Note: the PDK is modified. The flow below ran on IHP SG13G2 with a modified .lib file, in which the cells' delays, pin capacitances and power were randomly rescaled. The results are therefore not those of the original IHP SG13G2. The other PDK files (.lef, .gds, wire RC) are unchanged.

`config.mk`:
```
export PLATFORM = ihp-sg13g2
export DESIGN_NAME = queue_packetizer
export DESIGN_NICKNAME = d
export VERILOG_FILES = /design/src/rtl/queue_packetizer.sv
export SDC_FILE = /design/constraint.sdc
export NUM_CORES = 1
export LEC_CHECK = 0
export BUFFER_PORTS_ARGS = -buffer_cell sg13g2_buf_2
export CORE_MARGIN = 20
export CORE_UTILIZATION = 45
export DETAILED_ROUTE_END_ITERATION = 16
export GPL_TIMING_DRIVEN = 0
export LIB_FILES = /design/modified/sg13g2_stdcell_typ_1p20V_25C.lib
export PLACE_DENSITY = 0.66
export SLEW_MARGIN = 30
export SYNTH_ARGS = -nofsm -noshare
export SYNTH_HDL_FRONTEND = slang
export SYNTH_SLANG_ARGS = --single-unit
```
`constraint.sdc`:
```
create_clock -name r_clk -period 0.8 [get_ports r_clk]
set_clock_uncertainty 0.05 [all_clocks]
set_input_delay 0.04 -clock r_clk [delete_from_list [all_inputs] [get_ports r_clk]]
set_output_delay 0.04 -clock r_clk [all_outputs]
set_load 0.01 [all_outputs]
```
`src/rtl/queue_packetizer.sv`:
```
// Frames bytes popped from the byte queue into USB IN packets of up to MAX_PKT bytes.
// Define QUEUE_PACKETIZER_ZLP_EN to send a zero-length packet after a full packet that drains the queue.
module queue_packetizer #(
    parameter int MAX_PKT = 64,
    parameter int TIMEOUT = 16
) (
    input  logic       r_clk,
    input  logic       rst,
    input  logic       fifo_empty,
    input  logic [7:0] fifo_data,
    output logic       fifo_rd_en,
    output logic       tx_valid,
    output logic [7:0] tx_data,
    output logic       tx_last,
    output logic       tx_zlp,
    input  logic       tx_ready,
    output logic       busy
);
    localparam int CW = $clog2(MAX_PKT);
    localparam int TW = $clog2(TIMEOUT) + 1;
    localparam logic [CW-1:0] CNT_LAST = CW'(MAX_PKT - 1);
    localparam logic [TW-1:0] TMO_LAST = TW'(TIMEOUT - 1);

    typedef enum logic [2:0] {IDLE, FETCH, HOLD, SEND, ZWAIT, ZSEND} state_t;

    state_t          state_reg;
    logic [CW-1:0]   byte_cnt_reg;
    logic [TW-1:0]   timer_reg;
    logic [7:0]      hold_reg;
    logic            last_reg;

`ifdef QUEUE_PACKETIZER_ZLP_EN
    logic            full_reg;
    logic            tx_zlp_reg;
    assign tx_zlp = tx_zlp_reg;
`else
    assign tx_zlp = 1'b0;
`endif

    always_ff @(posedge r_clk) begin
        if (!rst) begin
            state_reg    <= IDLE;
            byte_cnt_reg <= '0;
            timer_reg    <= '0;
            hold_reg     <= '0;
            last_reg     <= 1'b0;
            fifo_rd_en   <= 1'b0;
            tx_valid     <= 1'b0;
            tx_data      <= '0;
            tx_last      <= 1'b0;
            busy         <= 1'b0;
`ifdef QUEUE_PACKETIZER_ZLP_EN
            full_reg     <= 1'b0;
            tx_zlp_reg   <= 1'b0;
`endif
        end else begin
            case (state_reg)
                IDLE: begin
                    if (!fifo_empty) begin
                        fifo_rd_en <= 1'b1;
                        busy       <= 1'b1;
                        state_reg  <= FETCH;
                    end
                end
                FETCH: begin
                    // First FETCH cycle issues the pop; read data lands one cycle later.
                    fifo_rd_en <= 1'b0;
                    if (!fifo_rd_en) begin
                        hold_reg  <= fifo_data;
                        timer_reg <= '0;
                        state_reg <= HOLD;
                    end
                end
                HOLD: begin
                    if (byte_cnt_reg == CNT_LAST || !fifo_empty || timer_reg == TMO_LAST) begin
                        last_reg  <= (byte_cnt_reg == CNT_LAST) || fifo_empty;
                        tx_last   <= (byte_cnt_reg == CNT_LAST) || fifo_empty;
                        tx_valid  <= 1'b1;
                        tx_data   <= hold_reg;
                        state_reg <= SEND;
`ifdef QUEUE_PACKETIZER_ZLP_EN
                        full_reg  <= (byte_cnt_reg == CNT_LAST);
`endif
                    end else begin
                        timer_reg <= timer_reg + 1'b1;
                    end
                end
                SEND: begin
                    if (tx_ready) begin
                        tx_valid     <= 1'b0;
                        tx_data      <= '0;
                        tx_last      <= 1'b0;
                        byte_cnt_reg <= last_reg ? '0 : byte_cnt_reg + 1'b1;
                        // Mid-packet the queue is known non-empty: HOLD saw a byte behind this one.
                        if (!last_reg || !fifo_empty) begin
                            fifo_rd_en <= 1'b1;
                            state_reg  <= FETCH;
                        end
`ifdef QUEUE_PACKETIZER_ZLP_EN
                        else if (full_reg) begin
                            timer_reg <= '0;
                            state_reg <= ZWAIT;
                        end
`endif
                        else begin
                            busy      <= 1'b0;
                            state_reg <= IDLE;
                        end
                    end
                end
`ifdef QUEUE_PACKETIZER_ZLP_EN
                ZWAIT: begin
                    if (!fifo_empty) begin
                        fifo_rd_en <= 1'b1;
                        state_reg  <= FETCH;
                    end else if (timer_reg == TMO_LAST) begin
                        tx_valid   <= 1'b1;
                        tx_last    <= 1'b1;
                        tx_zlp_reg <= 1'b1;
                        tx_data    <= '0;
                        state_reg  <= ZSEND;
                    end else begin
                        timer_reg <= timer_reg + 1'b1;
                    end
                end
                ZSEND: begin
                    if (tx_ready) begin
                        tx_valid   <= 1'b0;
                        tx_last    <= 1'b0;
                        tx_zlp_reg <= 1'b0;
                        busy       <= 1'b0;
                        state_reg  <= IDLE;
                    end
                end
`endif
                default: begin
                    busy      <= 1'b0;
                    state_reg <= IDLE;
                end
            endcase
        end
    end
endmodule

```
`ihp-sg13g2_excerpts/config.mk`:
```
# Excerpt of ihp-sg13g2/config.mk
# The design's config.mk overrides what is set with ?=.
export DONT_USE_CELLS += \
sg13g2_lgcp_1 \
sg13g2_sighold \
sg13g2_slgcp_1 \
sg13g2_dfrbp_2
export IO_PLACER_V ?= Metal2
export IO_PLACER_H ?= Metal3
export CORE_MARGIN ?= 17.5
export PLACE_DENSITY ?= 0.65
export MIN_ROUTING_LAYER    ?= Metal2
export MAX_ROUTING_LAYER    ?= Metal5
```
`ihp-sg13g2_excerpts/tech.lef`:
```
# Excerpt of ihp-sg13g2/lef/sg13g2_tech.lef
LAYER Metal1
  TYPE ROUTING ;
  DIRECTION HORIZONTAL ;
  PITCH 0.42 ;
  WIDTH 0.16 ;
END Metal1
LAYER Metal2
  TYPE ROUTING ;
  DIRECTION VERTICAL ;
  PITCH 0.48 ;
  WIDTH 0.20 ;
END Metal2
LAYER Metal3
  TYPE ROUTING ;
  DIRECTION HORIZONTAL ;
  PITCH 0.42 ;
  WIDTH 0.20 ;
END Metal3
LAYER Metal4
  TYPE ROUTING ;
  DIRECTION VERTICAL ;
  PITCH 0.48 ;
  WIDTH 0.20 ;
END Metal4
LAYER Metal5
  TYPE ROUTING ;
  DIRECTION HORIZONTAL ;
  PITCH 0.42 ;
  WIDTH 0.20 ;
END Metal5
# Excerpt of ihp-sg13g2/lef/sg13g2_stdcell.lef
SITE CoreSite
  CLASS CORE ;
  SIZE 0.48 BY 3.78 ;
END CoreSite
```
`ihp-sg13g2_excerpts/setRC.tcl`:
```
# Excerpt of ihp-sg13g2/setRC.tcl
# kohm/um and pF/um, for estimates until the routed wires are extracted.
set_layer_rc -layer Metal2 -resistance 2.53519E-03 -capacitance 1.69121E-04
set_layer_rc -layer Metal3 -resistance 1.54329E-03 -capacitance 1.82832E-04
set_layer_rc -layer Metal4 -resistance 6.31424E-04 -capacitance 1.66454E-04
set_layer_rc -layer Metal5 -resistance 6.84051E-04 -capacitance 8.57431E-05
set_wire_rc -signal -resistance 2.07259E-03 -capacitance 1.73072E-04
set_wire_rc -clock -resistance 2.48603E-03 -capacitance 1.44812E-04
```
`ihp-sg13g2_excerpts/modified/cells.lib`:
```
/* modified .lib: these are not the original PDK's values */
/* An excerpt, not the whole library; the values are the modified ones that the flow read. Cells:
   for some kinds of gate, the type with the most total area after synthesis of the first run. Some
   cells of the worst setup path after layout of the first run are included. Some of that path's
   arcs have their delay table, with only the index points near the path's slews and loads. The
   other tables are samples, cut to their first index points. Other cells, attributes and tables are
   omitted. */
/* /design/modified/sg13g2_stdcell_typ_1p20V_25C.lib (modified) */
library (sg13g2_stdcell_typ_1p20V_25C) {
  delay_model : table_lookup;
  capacitive_load_unit (1,pf);
  leakage_power_unit : "1pW";
  time_unit : "1ns";
  voltage_unit : "1V";
  nom_voltage : 1.2;
  power_lut_template (POWER_7x7ds1) {
    variable_1 : input_transition_time;
    variable_2 : total_output_net_capacitance;
  }
  lu_table_template (TIMING_DELAY_7x7ds1) {
    variable_1 : input_net_transition;
    variable_2 : total_output_net_capacitance;
  }
  power_lut_template (passive_POWER_7x1ds1) {
    variable_1 : input_transition_time;
  }
  cell (sg13g2_a21oi_1) {
    area : 9.072;
    cell_leakage_power : 104.174;
    pin (Y) {
      direction : "output";
      function : "!((A1*A2)+B1)";
      timing () {
        related_pin : "A2";
        timing_sense : negative_unate;
        timing_type : combinational;
        cell_fall (TIMING_DELAY_7x7ds1) {
          index_1 ("0.0186, 0.0966");
          index_2 ("0.001, 0.0234, 0.039");
          values ( \
            "0.0271104, 0.0857107, 0.125397", \
            "0.0449656, 0.108861, 0.148877" \
          );
        }
      }
    }
    pin (A1) {
      direction : "input";
      capacitance : 0.00247141;
      rise_capacitance : 0.00244845;
      fall_capacitance : 0.00249437;
    }
    pin (A2) {
      direction : "input";
      capacitance : 0.00250058;
      rise_capacitance : 0.00253857;
      fall_capacitance : 0.00246259;
    }
    pin (B1) {
      direction : "input";
      capacitance : 0.0023602;
      rise_capacitance : 0.00241802;
      fall_capacitance : 0.00230239;
    }
  }
  cell (sg13g2_and2_1) {
    area : 9.072;
    cell_leakage_power : 156.875;
    pin (X) {
      direction : "output";
      function : "(A*B)";
      timing () {
        related_pin : "A";
        timing_sense : positive_unate;
        timing_type : combinational;
        cell_rise (TIMING_DELAY_7x7ds1) {
          index_1 ("0.0186, 0.0966, 0.174");
          index_2 ("0.001, 0.0234");
          values ( \
            "0.0424304, 0.0864525", \
            "0.0630318, 0.107677", \
            "0.076551, 0.121725" \
          );
        }
      }
    }
    pin (A) {
      direction : "input";
      capacitance : 0.00274596;
      rise_capacitance : 0.00274792;
      fall_capacitance : 0.002744;
    }
    pin (B) {
      direction : "input";
      capacitance : 0.00273901;
      rise_capacitance : 0.00279666;
      fall_capacitance : 0.00268136;
    }
  }
  cell (sg13g2_buf_1) {
    area : 7.2576;
    cell_leakage_power : 104.801;
    pin (X) {
      direction : "output";
      function : "A";
    }
    pin (A) {
      direction : "input";
      capacitance : 0.00203705;
      rise_capacitance : 0.00206346;
      fall_capacitance : 0.00201065;
    }
  }
  cell (sg13g2_dfrbpq_1) {
    area : 48.9888;
    cell_leakage_power : 311.415;
    pin (Q) {
      direction : "output";
      function : "IQ";
      timing () {
        related_pin : "CLK";
        timing_sense : non_unate;
        timing_type : rising_edge;
        cell_rise (TIMING_DELAY_7x7ds1) {
          index_1 ("0.0186, 0.0966");
          index_2 ("0.001, 0.0234");
          values ( \
            "0.0828454, 0.117425", \
            "0.102758, 0.137642" \
          );
        }
      }
    }
    pin (CLK) {
      direction : "input";
      capacitance : 0.00235423;
      rise_capacitance : 0.00252395;
      fall_capacitance : 0.00215622;
      internal_power () {
        rise_power (passive_POWER_7x1ds1) {
          index_1 ("0.0186, 0.0966");
          values ( \
            "0.015576, 0.0150313" \
          );
        }
      }
    }
    pin (D) {
      direction : "input";
      capacitance : 0.00120668;
      rise_capacitance : 0.0011981;
      fall_capacitance : 0.00121526;
    }
    pin (RESET_B) {
      direction : "input";
      capacitance : 0.00432366;
      rise_capacitance : 0.0043321;
      fall_capacitance : 0.00431662;
    }
    ff (IQ,IQN) {
      clear : "RESET_B'";
      clocked_on : "CLK";
      next_state : "D";
    }
  }
  cell (sg13g2_dlygate4sd3_1) {
    area : 16.3296;
    pin (X) {
      direction : "output";
      function : "A";
      timing () {
        related_pin : "A";
        timing_sense : positive_unate;
        timing_type : combinational;
        cell_rise (TIMING_DELAY_7x7ds1) {
          index_1 ("0.0186, 0.0966");
          index_2 ("0.001, 0.0234, 0.039");
          values ( \
            "0.282942, 0.346823, 0.383594", \
            "0.316249, 0.380161, 0.416866" \
          );
        }
        cell_fall (TIMING_DELAY_7x7ds1) {
          index_1 ("0.0186, 0.0966");
          index_2 ("0.001, 0.0234, 0.039");
          values ( \
            "0.294323, 0.358383, 0.390751", \
            "0.329701, 0.393742, 0.425687" \
          );
        }
      }
    }
    pin (A) {
      direction : "input";
      capacitance : 0.00135158;
      rise_capacitance : 0.00133484;
      fall_capacitance : 0.00136831;
    }
  }
  cell (sg13g2_inv_1) {
    area : 5.4432;
    cell_leakage_power : 54.8128;
    pin (Y) {
      direction : "output";
      function : "!(A)";
      timing () {
        related_pin : "A";
        timing_sense : negative_unate;
        timing_type : combinational;
        cell_rise (TIMING_DELAY_7x7ds1) {
          index_1 ("0.0186, 0.0966");
          index_2 ("0.001, 0.0234, 0.039");
          values ( \
            "0.0146009, 0.0602768, 0.0909773", \
            "0.0282817, 0.0904391, 0.122363" \
          );
        }
      }
    }
    pin (A) {
      direction : "input";
      capacitance : 0.00329757;
      rise_capacitance : 0.00335708;
      fall_capacitance : 0.00323807;
    }
  }
  cell (sg13g2_mux2_1) {
    area : 18.144;
    cell_leakage_power : 256.193;
    pin (X) {
      direction : "output";
      function : "(!S*A0)+(S*A1)";
      timing () {
        related_pin : "A0";
        timing_sense : positive_unate;
        timing_type : combinational;
        cell_rise (TIMING_DELAY_7x7ds1) {
          index_1 ("0.0186, 0.0966, 0.174");
          index_2 ("0.001, 0.0234");
          values ( \
            "0.0536561, 0.101618", \
            "0.0777754, 0.125964", \
            "0.0941884, 0.142983" \
          );
        }
      }
      internal_power () {
        related_pin : "S";
        rise_power (POWER_7x7ds1) {
          index_1 ("0.0186, 0.0966");
          index_2 ("0.001, 0.0234");
          values ( \
            "0.00698911, 0.00728217", \
            "0.00691878, 0.00719698" \
          );
        }
      }
    }
    pin (A0) {
      direction : "input";
      capacitance : 0.00275274;
      rise_capacitance : 0.00279478;
      fall_capacitance : 0.0027107;
    }
    pin (A1) {
      direction : "input";
      capacitance : 0.00285576;
      rise_capacitance : 0.00289763;
      fall_capacitance : 0.0028139;
    }
    pin (S) {
      direction : "input";
      capacitance : 0.00499981;
      rise_capacitance : 0.00504562;
      fall_capacitance : 0.00495399;
    }
  }
  cell (sg13g2_nand3_1) {
    area : 9.072;
    cell_leakage_power : 83.6974;
    pin (Y) {
      direction : "output";
      function : "!(A*B*C)";
    }
    pin (A) {
      direction : "input";
      capacitance : 0.00302376;
      rise_capacitance : 0.00306153;
      fall_capacitance : 0.00298599;
    }
    pin (B) {
      direction : "input";
      capacitance : 0.00315996;
      rise_capacitance : 0.00327066;
      fall_capacitance : 0.00304927;
    }
    pin (C) {
      direction : "input";
      capacitance : 0.00312813;
      rise_capacitance : 0.00325526;
      fall_capacitance : 0.00300099;
    }
  }
  cell (sg13g2_nand4_1) {
    area : 10.8864;
    pin (Y) {
      direction : "output";
      function : "!(A*B*C*D)";
      timing () {
        related_pin : "B";
        timing_sense : negative_unate;
        timing_type : combinational;
        cell_fall (TIMING_DELAY_7x7ds1) {
          index_1 ("0.0186, 0.0966");
          index_2 ("0.001, 0.0234, 0.039");
          values ( \
            "0.0356116, 0.124599, 0.185766", \
            "0.0485522, 0.140613, 0.202079" \
          );
        }
      }
    }
    pin (A) {
      direction : "input";
      capacitance : 0.00301458;
      rise_capacitance : 0.00304759;
      fall_capacitance : 0.00298156;
    }
    pin (B) {
      direction : "input";
      capacitance : 0.00316086;
      rise_capacitance : 0.00326233;
      fall_capacitance : 0.00305937;
    }
    pin (C) {
      direction : "input";
      capacitance : 0.00318052;
      rise_capacitance : 0.00329534;
      fall_capacitance : 0.00306571;
    }
    pin (D) {
      direction : "input";
      capacitance : 0.00314931;
      rise_capacitance : 0.00327733;
      fall_capacitance : 0.00302129;
    }
  }
  cell (sg13g2_nor3_1) {
    area : 9.072;
    cell_leakage_power : 62.7555;
    pin (Y) {
      direction : "output";
      function : "!(A+B+C)";
      timing () {
        related_pin : "A";
        timing_sense : negative_unate;
        timing_type : combinational;
        cell_rise (TIMING_DELAY_7x7ds1) {
          index_1 ("0.0186, 0.0966");
          index_2 ("0.001, 0.0234, 0.039");
          values ( \
            "0.0721606, 0.259066, 0.387413", \
            "0.0961996, 0.284805, 0.413555" \
          );
        }
      }
    }
    pin (A) {
      direction : "input";
      capacitance : 0.00346263;
      rise_capacitance : 0.00341565;
      fall_capacitance : 0.00350959;
    }
    pin (B) {
      direction : "input";
      capacitance : 0.0034756;
      rise_capacitance : 0.00346455;
      fall_capacitance : 0.00348666;
    }
    pin (C) {
      direction : "input";
      capacitance : 0.00333357;
      rise_capacitance : 0.00342261;
      fall_capacitance : 0.00324454;
    }
  }
  cell (sg13g2_o21ai_1) {
    area : 9.072;
    cell_leakage_power : 100.046;
    pin (Y) {
      direction : "output";
      function : "!((A1+A2)*B1)";
      timing () {
        related_pin : "A2";
        timing_sense : negative_unate;
        timing_type : combinational;
        cell_rise (TIMING_DELAY_7x7ds1) {
          index_1 ("0.0186, 0.0966, 0.174");
          index_2 ("0.001, 0.0234");
          values ( \
            "0.0292419, 0.108182", \
            "0.0439487, 0.125996", \
            "0.054271, 0.143398" \
          );
        }
      }
      internal_power () {
        related_pin : "B1";
        rise_power (POWER_7x7ds1) {
          index_1 ("0.0186, 0.0966, 0.174");
          index_2 ("0.001, 0.0234, 0.039");
          values ( \
            "0.00131187, 0.00170969, 0.00170378", \
            "0.00119306, 0.00152686, 0.00155704", \
            "0.00130792, 0.0014148, 0.00152043" \
          );
        }
      }
    }
    pin (A1) {
      direction : "input";
      capacitance : 0.00407958;
      rise_capacitance : 0.00419166;
      fall_capacitance : 0.00396749;
    }
    pin (A2) {
      direction : "input";
      capacitance : 0.00404213;
      rise_capacitance : 0.00426832;
      fall_capacitance : 0.00381593;
    }
    pin (B1) {
      direction : "input";
      capacitance : 0.00388365;
      rise_capacitance : 0.00399254;
      fall_capacitance : 0.00377476;
    }
  }
  cell (sg13g2_or4_1) {
    area : 14.5152;
    cell_leakage_power : 89.3585;
    pin (X) {
      direction : "output";
      function : "(A+B+C+D)";
      timing () {
        related_pin : "A";
        timing_sense : positive_unate;
        timing_type : combinational;
        cell_rise (TIMING_DELAY_7x7ds1) {
          index_1 ("0.0186, 0.0966");
          index_2 ("0.001, 0.0234");
          values ( \
            "0.036477, 0.0740831", \
            "0.0597402, 0.0972637" \
          );
        }
      }
    }
    pin (A) {
      direction : "input";
      capacitance : 0.00315718;
      rise_capacitance : 0.00317324;
      fall_capacitance : 0.00314111;
    }
    pin (B) {
      direction : "input";
      capacitance : 0.00304652;
      rise_capacitance : 0.00308935;
      fall_capacitance : 0.00300371;
    }
    pin (C) {
      direction : "input";
      capacitance : 0.00300656;
      rise_capacitance : 0.00306875;
      fall_capacitance : 0.00294437;
    }
    pin (D) {
      direction : "input";
      capacitance : 0.00290639;
      rise_capacitance : 0.00303362;
      fall_capacitance : 0.00277917;
    }
  }
  cell (sg13g2_tiehi) {
    area : 7.2576;
    cell_leakage_power : 30.775;
    pin (L_HI) {
      direction : "output";
      function : "1";
    }
  }
}
```
# results with the modified .lib
== Use of the excerpt's cells after synthesis of the first run ==
Instances and area
  dfrbpq_1: number 34, total area 1665.6 µm²
  o21ai_1: number 23, total area 208.7 µm²
  mux2_1: number 8, total area 145.2 µm²
  or4_1: number 10, total area 145.2 µm²
  a21oi_1: number 15, total area 136.1 µm²
  and2_1: number 15, total area 136.1 µm²
  nand3_1: number 12, total area 108.9 µm²
  inv_1: number 15, total area 81.6 µm²
  buf_1: number 7, total area 50.8 µm²
  nor3_1: number 5, total area 45.4 µm²
  nand4_1: number 2, total area 21.8 µm²
  tiehi: number 1, total area 7.3 µm²
  other types (17): number 47, total area 493.4 µm²
  all cells: number 194, total area 3245.9 µm²

== Slew, load and delay along the final worst setup path of the first run ==
Extracted parasitics: loads include the wires, and delays are computed at the effective capacitance, not at the whole load.
Start of the path
  path kind: in2reg
  arrival at the input port: 0.0400 ns
Arcs
  dlygate4sd3_1: pins A -> X, transitions rise -> rise, input wire delay 0.0000 ns, input slew 0.0000 ns, fanout 5, output load 0.0229 pF, arc delay 0.3372 ns, output arrival 0.3772 ns
  nand4_1: pins B -> Y, transitions rise -> fall, input wire delay 0.0005 ns, input slew 0.0896 ns, fanout 2, output load 0.0076 pF, arc delay 0.0744 ns, output arrival 0.4521 ns
  o21ai_1: pins A2 -> Y, transitions fall -> rise, input wire delay 0.0001 ns, input slew 0.0608 ns, fanout 1, output load 0.0032 pF, arc delay 0.0452 ns, output arrival 0.4974 ns
  a21oi_1: pins A2 -> Y, transitions rise -> fall, input wire delay 0.0000 ns, input slew 0.0367 ns, fanout 1, output load 0.0018 pF, arc delay 0.0334 ns, output arrival 0.5309 ns
  dlygate4sd3_1: pins A -> X, transitions fall -> fall, input wire delay 0.0000 ns, input slew 0.0207 ns, fanout 1, output load 0.0017 pF, arc delay 0.2974 ns, output arrival 0.8283 ns
At the end point
  arrival time: 0.8283 ns
  data required time: 0.8590 ns
  setup slack: 0.0307 ns

# results with the modified .lib
==> results of run 1 <==
==> repair_timing <==
action / CTS / global route
hold buffers: 12 / 0
hold endpoints to repair: 15 / 0
pin swaps: 0 / 2
setup buffers: 0 / 2
gates resized for setup: 2 / 5
endpoints found under the setup margin: 16 / 12
==> stage by stage <==
stage | instances | setup slack (ns) | TNS, ns | area (sq um) | util
CTS | 285 | 0.0102 | 0 | 4140 | 0.617
global route | 286 | 0.00712 | 0 | 4170 | 0.621
global placement | 249 | 0.102 | 0 | 3690 | 0.550
finish | 286 | 0.0307 | 0 | 4170 | 0.621
floorplan | 227 | 0.175 | 0 | 3490 | -
detailed placement | 258 | -0.0112 | -0.0815 | 3750 | 0.559
==> layer usage <==
layer	track usage	part of all wire	wire length, um
Metal5	0	0	0
Metal4	0.00270	0.033	183
Metal3	0.0821	0.44	2430
Metal2	0.132	0.53	2970
==> power breakdown <==
group	total, W	switching (W)	internal, W
Combinational	0.000320	0.000154	0.000165
Sequential	0.00339	0.0000305	0.00336
Clock	0.000947	0.000371	0.000577
==> area by class of cell <==
cell class                 count  share of cell area
multi-input combinational    130               0.327
timing repair buffer          44               0.115
buffer                        13              0.0327
tie                           35              0.0610
clock buffer                  15              0.0444
inverter                      15              0.0196
sequential                    34               0.400
==> cell families after synthesis <==
logic type,count (synthesis)
other cells,2
mux,8
simple gates,76
buf+inv,28
compound gates,46
flops,34
==> placed cells by master (no fill, tap or decap), types with 12 or more instances in the layout <==
cell            n
o21ai_1        23
nand3_1        12
a21oi_1        15
dfrbpq_1       34
buf_2          33
buf_4          13
dlygate4sd3_1  12
tiehi          34
inv_1          15
buf_1          13
and2_1         15
==> how the worst min path moves through the flow <==
stage / start / endpoint / slack, ns / depth (start not counted)
after floorplan: fifo_empty / busy$_SDFFE_PN0P_ / 0.07 / 3
after global placement: timer_reg[4]$_SDFFE_PN0P_ / timer_reg[4]$_SDFFE_PN0P_ / 0.08 / 2
after detailed placement: timer_reg[4]$_SDFFE_PN0P_ / timer_reg[4]$_SDFFE_PN0P_ / 0.08 / 2
after CTS: tx_ready / byte_cnt_reg[0]$_SDFFE_PN0P_ / 0.01 / 5
after global routing: tx_ready / byte_cnt_reg[0]$_SDFFE_PN0P_ / 0.01 / 5
final: rst / byte_cnt_reg[1]$_SDFFE_PN0P_ / 0.02 / 3
==> worst register-to-register path: cells and delay by family (launching register included) <==
family	cells	stage delay (ns)
DFF	1	0.09
and+or+nand+nor	3	0.16
buffers and inverters	3	0.26
muxes	1	0.13
==> synth_stat cells, drive strengths merged, types with 6 or more instances <==
library cell	number	area share
nand2	10	0.022
o21ai	23	0.064
a21oi	15	0.042
or4	10	0.045
mux2	8	0.045
buf	13	0.042
nand3	12	0.034
nand2b	6	0.017
dfrbpq	34	0.51
inv	15	0.025
and2	15	0.042
==> results.yml, run 1 <==
worst_setup_path:
  critPathMaxFanout: 5
  setup.worst_path.class: "in -> reg"
  crit_path_start: "fifo_empty"
  worst_ep_arrival_time_ns: 0.83
  crit_family: "buffers and inverters"
  end_kind: "register"
  worst_setup_path_start_kind: "primary input"
  slowest_stage: "dlygate4sd3_1"
  crit_path_frequent_cell: "dlygate4sd3_1"
  worstSetupEndpoint: "busy$_SDFFE_PN0P_"
  worstRegToRegCells: 7
  rr_endpoint: "hold_reg[2]$_SDFFE_PN0P_"
  reg2reg_slack_ns: 0.05
  worst-path-buf-inv: 2
  slowest_delay_ns: 0.34
  worstPathRequired_ns: 0.86
  crit_cells: 5
  crit_chain: "dlygate4sd3_1 -> nand4_1 -> o21ai_1 -> a21oi_1 -> dlygate4sd3_1"
  timing.rr.start: "state_reg[1]$_SDFFE_PN0P_"
clocking:
  clockBufferDepth: 2
  cts-buffers-inserted: 9
  clockRootBuffer: "buf_4"
  cts.sinks: 34
  htreeDepth: 3
  path_clk_slew_ns: 0.03
  cts_tree: "done"
  clock_latency_ns: 0.17
layout:
  drive_above_1_share: 0.178
  multiInputGateArea_sq_um: 1360
  fillers: 371
  insertedDiodeCount: 0
  syn_to_final_growth_pct: 28.3
  register_area_sq_um: 1670
  nets: 294
status:
  run_status: "completed"
synth:
  synth_area_per_cell_sq_um: 16.7
  synth-seq-area-share: 0.513
  synth_mux_area_frac: 0.0447
  ys_ff_latch: 34
  synth_comb_area_leader: "simple AND/OR/NAND/NOR gates"
  synth-xor-area-share: 0
  syn-instance-count: 194
  synthFlopType: "dfrbpq_1"
  yosysWarnings: 1
  synth_area_sq_um: 3250
  synth_compound_area_frac: 0.138
  yosys.area_share.simple: 0.233
  ys_types: 29
timing:
  rsz0062_at_grt: "no"
  hold_viol: 0
  drv_fanout: 0
  setup_viol: 0
  worstMarginPinSlew_ns: 0.189
  fmax_mhz: 1300
  slew_violations: 0
  slew_headroom: 0.925
  hold_slack_ns: 0.0198
  finalCritPeriodShare: 0.962
  fin_crit_ns: 0.769
placed_design:
  portBuffers: 22
  hpwl_um: 4260
  gp_congestion: 0.483
drt:
  num_vias: 1507
  dr.first_iter.drc_count: 34
  first_pass_iters: 4
  detail-route-antenna-nets: 0
  route.detailed.drc: 0
  viasPerCell: 5.27
  wl_per_cell_um: 19.5
  wl_um: 5590
floorplanning:
  die_width_um: 125
  taps: 0
  io_pins: 25
  initial_core_util: 0.484
  core_area_sq_um: 6710
  die_h_um: 125
  fp-row-count: 21
  dieArea_sq_um: 15600
job:
  maxCapViolations: 0
global_routing:
  grt_pass1_wl_um: 9020
  antenna_found_initial: 0
  grt_max_degree: 9
  grt_pass1_vias: 1555
  grt_usage: 0.0525
  grt-ovfl-total: 0
min_path:
  hold_class: "in -> reg"
power_and_ir_drop:
  p_leak_nw: 108
  p_per_area_nw_per_um2: 1120
  p_total_w: 0.00465
  peakVddDrop_mv: 8.57
Note: power is estimated with default switching activity, not from simulation.
==> run 2: changes to the inputs <==
- GPL_TIMING_DRIVEN: 0 -> 1
# results with the modified .lib
==> results.yml, run 2 (same netlist as run 1, synthesis figures left out) <==
power_and_ir_drop:
  power_switching_w: 0.000549
  p_leak_nw: 113
  intPower_w: 0.00408
  p_comb_frac: 0.061
  swShare: 0.119
  peakVddDrop_mv: 5.60
  pwr-share-seq: 0.734
  p_per_area_nw_per_um2: 1150
  p_clk_frac: 0.205
clocking:
  cts_setup_buffers: 0
  cts_tree: "done"
  cts.sinks: 34
  clock_latency_ns: 0.17
  clockRootBuffer: "buf_4"
  cts-buffers-inserted: 9
  clockBufferDepth: 2
  htreeDepth: 3
  path_clk_slew_ns: 0.03
placed_design:
  dp_cells: 250
  hpwl_um: 3850
  place_area_sq_um: 3670
  portBuffers: 23
  gp_congestion: 0.483
worst_setup_path:
  crit_family: "buffers and inverters"
  setup.worst_path.class: "in -> reg"
  worst-path-buf-inv: 4
  crit_chain: "dlygate4sd3_1 -> buf_2 -> inv_1 -> a221oi_1 -> buf_1 -> or4_1 -> o21ai_1"
  worst_ep_arrival_time_ns: 0.83
  worstPathRequired_ns: 0.86
  slowest_stage: "dlygate4sd3_1"
  worst_setup_path_start_kind: "primary input"
  slowest_delay_ns: 0.29
  critPathMaxFanout: 8
  end_kind: "register"
timing:
  fmax_mhz: 1300
  worstMarginPinSlew_ns: 0.185
  setup_viol: 0
  tns_ns: 0
  slew_headroom: 0.926
  drv_fanout: 0
  finalCritPeriodShare: 0.961
  slew_violations: 0
  hold_viol: 0
  fin_crit_ns: 0.769
  rsz0062_at_grt: "no"
floorplanning:
  fp-row-count: 21
  initial_core_util: 0.484
  die_width_um: 125
  dieArea_sq_um: 15600
  taps: 0
  core_area_sq_um: 6710
  io_pins: 25
  die_h_um: 125
drt:
  wl_metal4_um: 56
  route.detailed.drc: 0
  wl_metal3_um: 2260
  metal2Wirelength_um: 2940
  top_layer_used: "Metal4"
  num_vias: 1426
  wl_per_cell_um: 19.1
  wl_um: 5270
  dr.first_iter.drc_count: 46
  viasPerCell: 5.17
  first_pass_iters: 3
  detail-route-antenna-nets: 0
layout:
  multiInputGateArea_sq_um: 1350
  register_area_sq_um: 1670
  fin_cells: 276
  insertedDiodeCount: 0
  final_core_util: 0.601
  drive_above_1_share: 0.152
  fillers: 368
  syn_to_final_growth_pct: 24.2
  nets: 284
  design_area_sq_um: 4030
  layout_common_cells: "34 x dfrbpq_1, 34 x tiehi, 29 x buf_2"
status:
  run_status: "completed"
global_routing:
  grt_pass1_vias: 1488
  grt_max_degree: 9
  grt_usage: 0.0498
  grt-ovfl-total: 0
  grt_pass1_wl_um: 8550
  antenna_found_initial: 0
job:
  maxCapViolations: 0
min_path:
  hold_class: "reg -> reg"
run 2: metrics by stage:
stage               hold WS, ns  total power, W  worst slack [ns]
floorplan                0.0735         0.00360             0.175
global placement         0.0817         0.00367            0.0788
detailed placement       0.0883         0.00367            0.0658
CTS                      0.0931         0.00466            0.0462
global route             0.0988         0.00478           0.00918
finish                   0.0898         0.00463            0.0313
run 2: power by group through the flow:
stage / clock, W / combinational, W / sequential, W
after floorplan: 0 / 0.000192 / 0.00341
after global placement: 0 / 0.000249 / 0.00342
after detailed placement: 0 / 0.000248 / 0.00342
after CTS: 0.000982 / 0.000282 / 0.00339
after global routing: 0.00106 / 0.000318 / 0.00340
final: 0.000948 / 0.000284 / 0.00339
run 2: cell type report:
cell class	count	area share
sequential	34	0.413
clock buffer	15	0.0459
tie	35	0.0630
inverter	15	0.0203
timing repair buffer	47	0.123
multi-input combinational	130	0.334
run 2: path summary, 6_finish.rpt:
path	from	to	slack, ns	cells after the start
setup / recovery	fifo_empty	tx_data[1]$_SDFFE_PN0P_	0.03	7
hold / removal	timer_reg[4]$_SDFFE_PN0P_	timer_reg[4]$_SDFFE_PN0P_	0.09	2
setup reg to reg	byte_cnt_reg[0]$_SDFFE_PN0P_	tx_data[1]$_SDFFE_PN0P_	0.06	5
hold reg to reg	timer_reg[4]$_SDFFE_PN0P_	timer_reg[4]$_SDFFE_PN0P_	0.09	2
run 2: worst register-to-register path: cells and delay by family (launching register included):
family / cells / stage delay (ns)
AOI/OAI and AO/OA: 2 / 0.19
buffers and inverters: 1 / 0.16
and+or+nand+nor: 2 / 0.15
DFF: 1 / 0.12
run 2: timing repair:
item                                   in CTS  in global routing
resized for setup                           0                  0
endpoints found under the hold margin      14                  0
hold buffers                               11                  0
run 2: metal layers:
layer   up-vias  global-route usage
Metal1      830                   -
Metal5        -                   0
Metal2      588               0.127
Metal4        0                   0
Metal3        8              0.0787
==> run 3: changes to the inputs <==
- SETUP_SLACK_MARGIN: not set -> 0.4
# results with the modified .lib
==> results.yml, run 3 (same netlist as run 1, synthesis figures left out) <==
placed_design:
  dp_cells: 252
  portBuffers: 23
  gp_congestion: 0.485
  place_area_sq_um: 3720
  hpwl_um: 4020
floorplanning:
  core_area_sq_um: 6710
  fp-row-count: 21
  dieArea_sq_um: 15600
  die_h_um: 125
  die_width_um: 125
  initial_core_util: 0.484
  io_pins: 25
  taps: 0
worst_setup_path:
  end_kind: "register"
  setup.worst_path.class: "reg -> reg"
  worst_setup_path_start_kind: "register"
  critPathMaxFanout: 8
  reg2reg_slack_ns: 0.16
  worstPathRequired_ns: 0.86
  worst_ep_arrival_time_ns: 0.70
layout:
  final_common_cell: "buf_1"
  drive_above_1_share: 0.308
  syn_to_final_growth_pct: 43.3
  design_area_sq_um: 4650
  nets: 320
  insertedDiodeCount: 0
  layout_common_cells: "41 x buf_1, 34 x tiehi, 27 x buf_2"
  fin_cells: 312
timing:
  rsz0062_at_grt: "yes"
  finalCritPeriodShare: 0.801
  hold_slack_ns: -0.0250
  setup_viol: 0
  fmax_mhz: 1560
  tns_ns: 0
  slew_violations: 0
  worstMarginPinSlew_ns: 0.209
  fin_crit_ns: 0.641
  slew_headroom: 0.917
  hold_viol: 11
  drv_fanout: 0
drt:
  viasPerCell: 5.28
  route.detailed.drc: 0
  detail-route-antenna-nets: 0
  wl_per_cell_um: 20.2
  num_vias: 1647
  dr.first_iter.drc_count: 133
  metal2Wirelength_um: 3430
  wl_um: 6300
  wl_metal4_um: 195
  wl_metal3_um: 2670
  first_pass_iters: 4
power_and_ir_drop:
  p_clk_frac: 0.199
  p_per_area_nw_per_um2: 1020
  pwr-share-seq: 0.720
  p_total_w: 0.00474
  power_switching_w: 0.000580
  intPower_w: 0.00416
  peakVddDrop_mv: 6.91
  swShare: 0.122
  p_comb_frac: 0.081
  p_leak_nw: 104
global_routing:
  grt_max_degree: 9
  antenna_found_initial: 0
  grt-ovfl-total: 0
  grt_pass1_vias: 1644
  grt_pass1_wl_um: 9810
  grt_usage: 0.0554
clocking:
  cts_tree: "done"
  clock_latency_ns: 0.17
  cts-buffers-inserted: 9
  clockBufferDepth: 2
  clockRootBuffer: "buf_4"
  path_clk_slew_ns: 0.03
  cts.sinks: 34
  htreeDepth: 3
min_path:
  hold_class: "in -> reg"
job:
  maxCapViolations: 0
status:
  run_status: "finished with violations"
  violations: "hold timing"
## run 3: power by group through the flow
stage,Clock [W],Sequential (W),Combinational (W)
6_report,0.000944,0.00341,0.000384
5_1_grt,0.00104,0.00341,0.000420
4_1_cts,0.000968,0.00341,0.000354
3_5_place_dp,0,0.00343,0.000262
3_3_place_gp,0,0.00343,0.000263
2_1_floorplan,0,0.00341,0.000212
## run 3: final cells by class
type	instances	area (sq um)
fill	331	2060
inverter	15	87.1
tie	35	254
multi-input combinational	130	1420
timing repair buffer	83	996
clock buffer	15	185
sequential	34	1710
## run 3: critical path: stages, from the launching register on
cell and delay (ns):
dfrbpq_2 0.10, and3_2 0.06, a221oi_1 0.16, buf_4 0.14
or4_1 0.05, o21ai_1 0.02
## run 3: through the flow
step                utilization  hold slack, ns  setup WS [ns]
finish                    0.693         -0.0250          0.159
global route              0.693         -0.0309          0.122
CTS                       0.661         -0.0362          0.160
detailed placement        0.555          0.0828          0.104
global placement          0.555          0.0836          0.121
floorplan                     -          0.0722          0.176
## run 3: timing repair
item                                    CTS  global route
endpoints found under the setup margin   46            46
gates cloned                              0             0
pin swaps                                12            12
setup buffers                            32            13
gates resized for setup                  50            18
endpoints found under the hold margin    14            13
## run 3: path summary, 6_finish.rpt
path	start	cells past startpoint	endpoint
worst min-delay path	rst	3	fifo_rd_en$_SDFFE_PN0P_
worst max register to register	byte_cnt_reg[4]$_SDFFE_PN0P_	5	tx_data[4]$_SDFFE_PN0P_
worst max-delay path	byte_cnt_reg[4]$_SDFFE_PN0P_	5	tx_data[4]$_SDFFE_PN0P_
worst min register to register	timer_reg[4]$_SDFFE_PN0P_	2	timer_reg[4]$_SDFFE_PN0P_
## run 3: layer usage
metal	up-vias	part of all wire	track usage
Metal3	32	0.42	0.0873
Metal5	-	0	0
Metal1	904	-	-
Metal2	711	0.55	0.141
Metal4	0	0.031	0
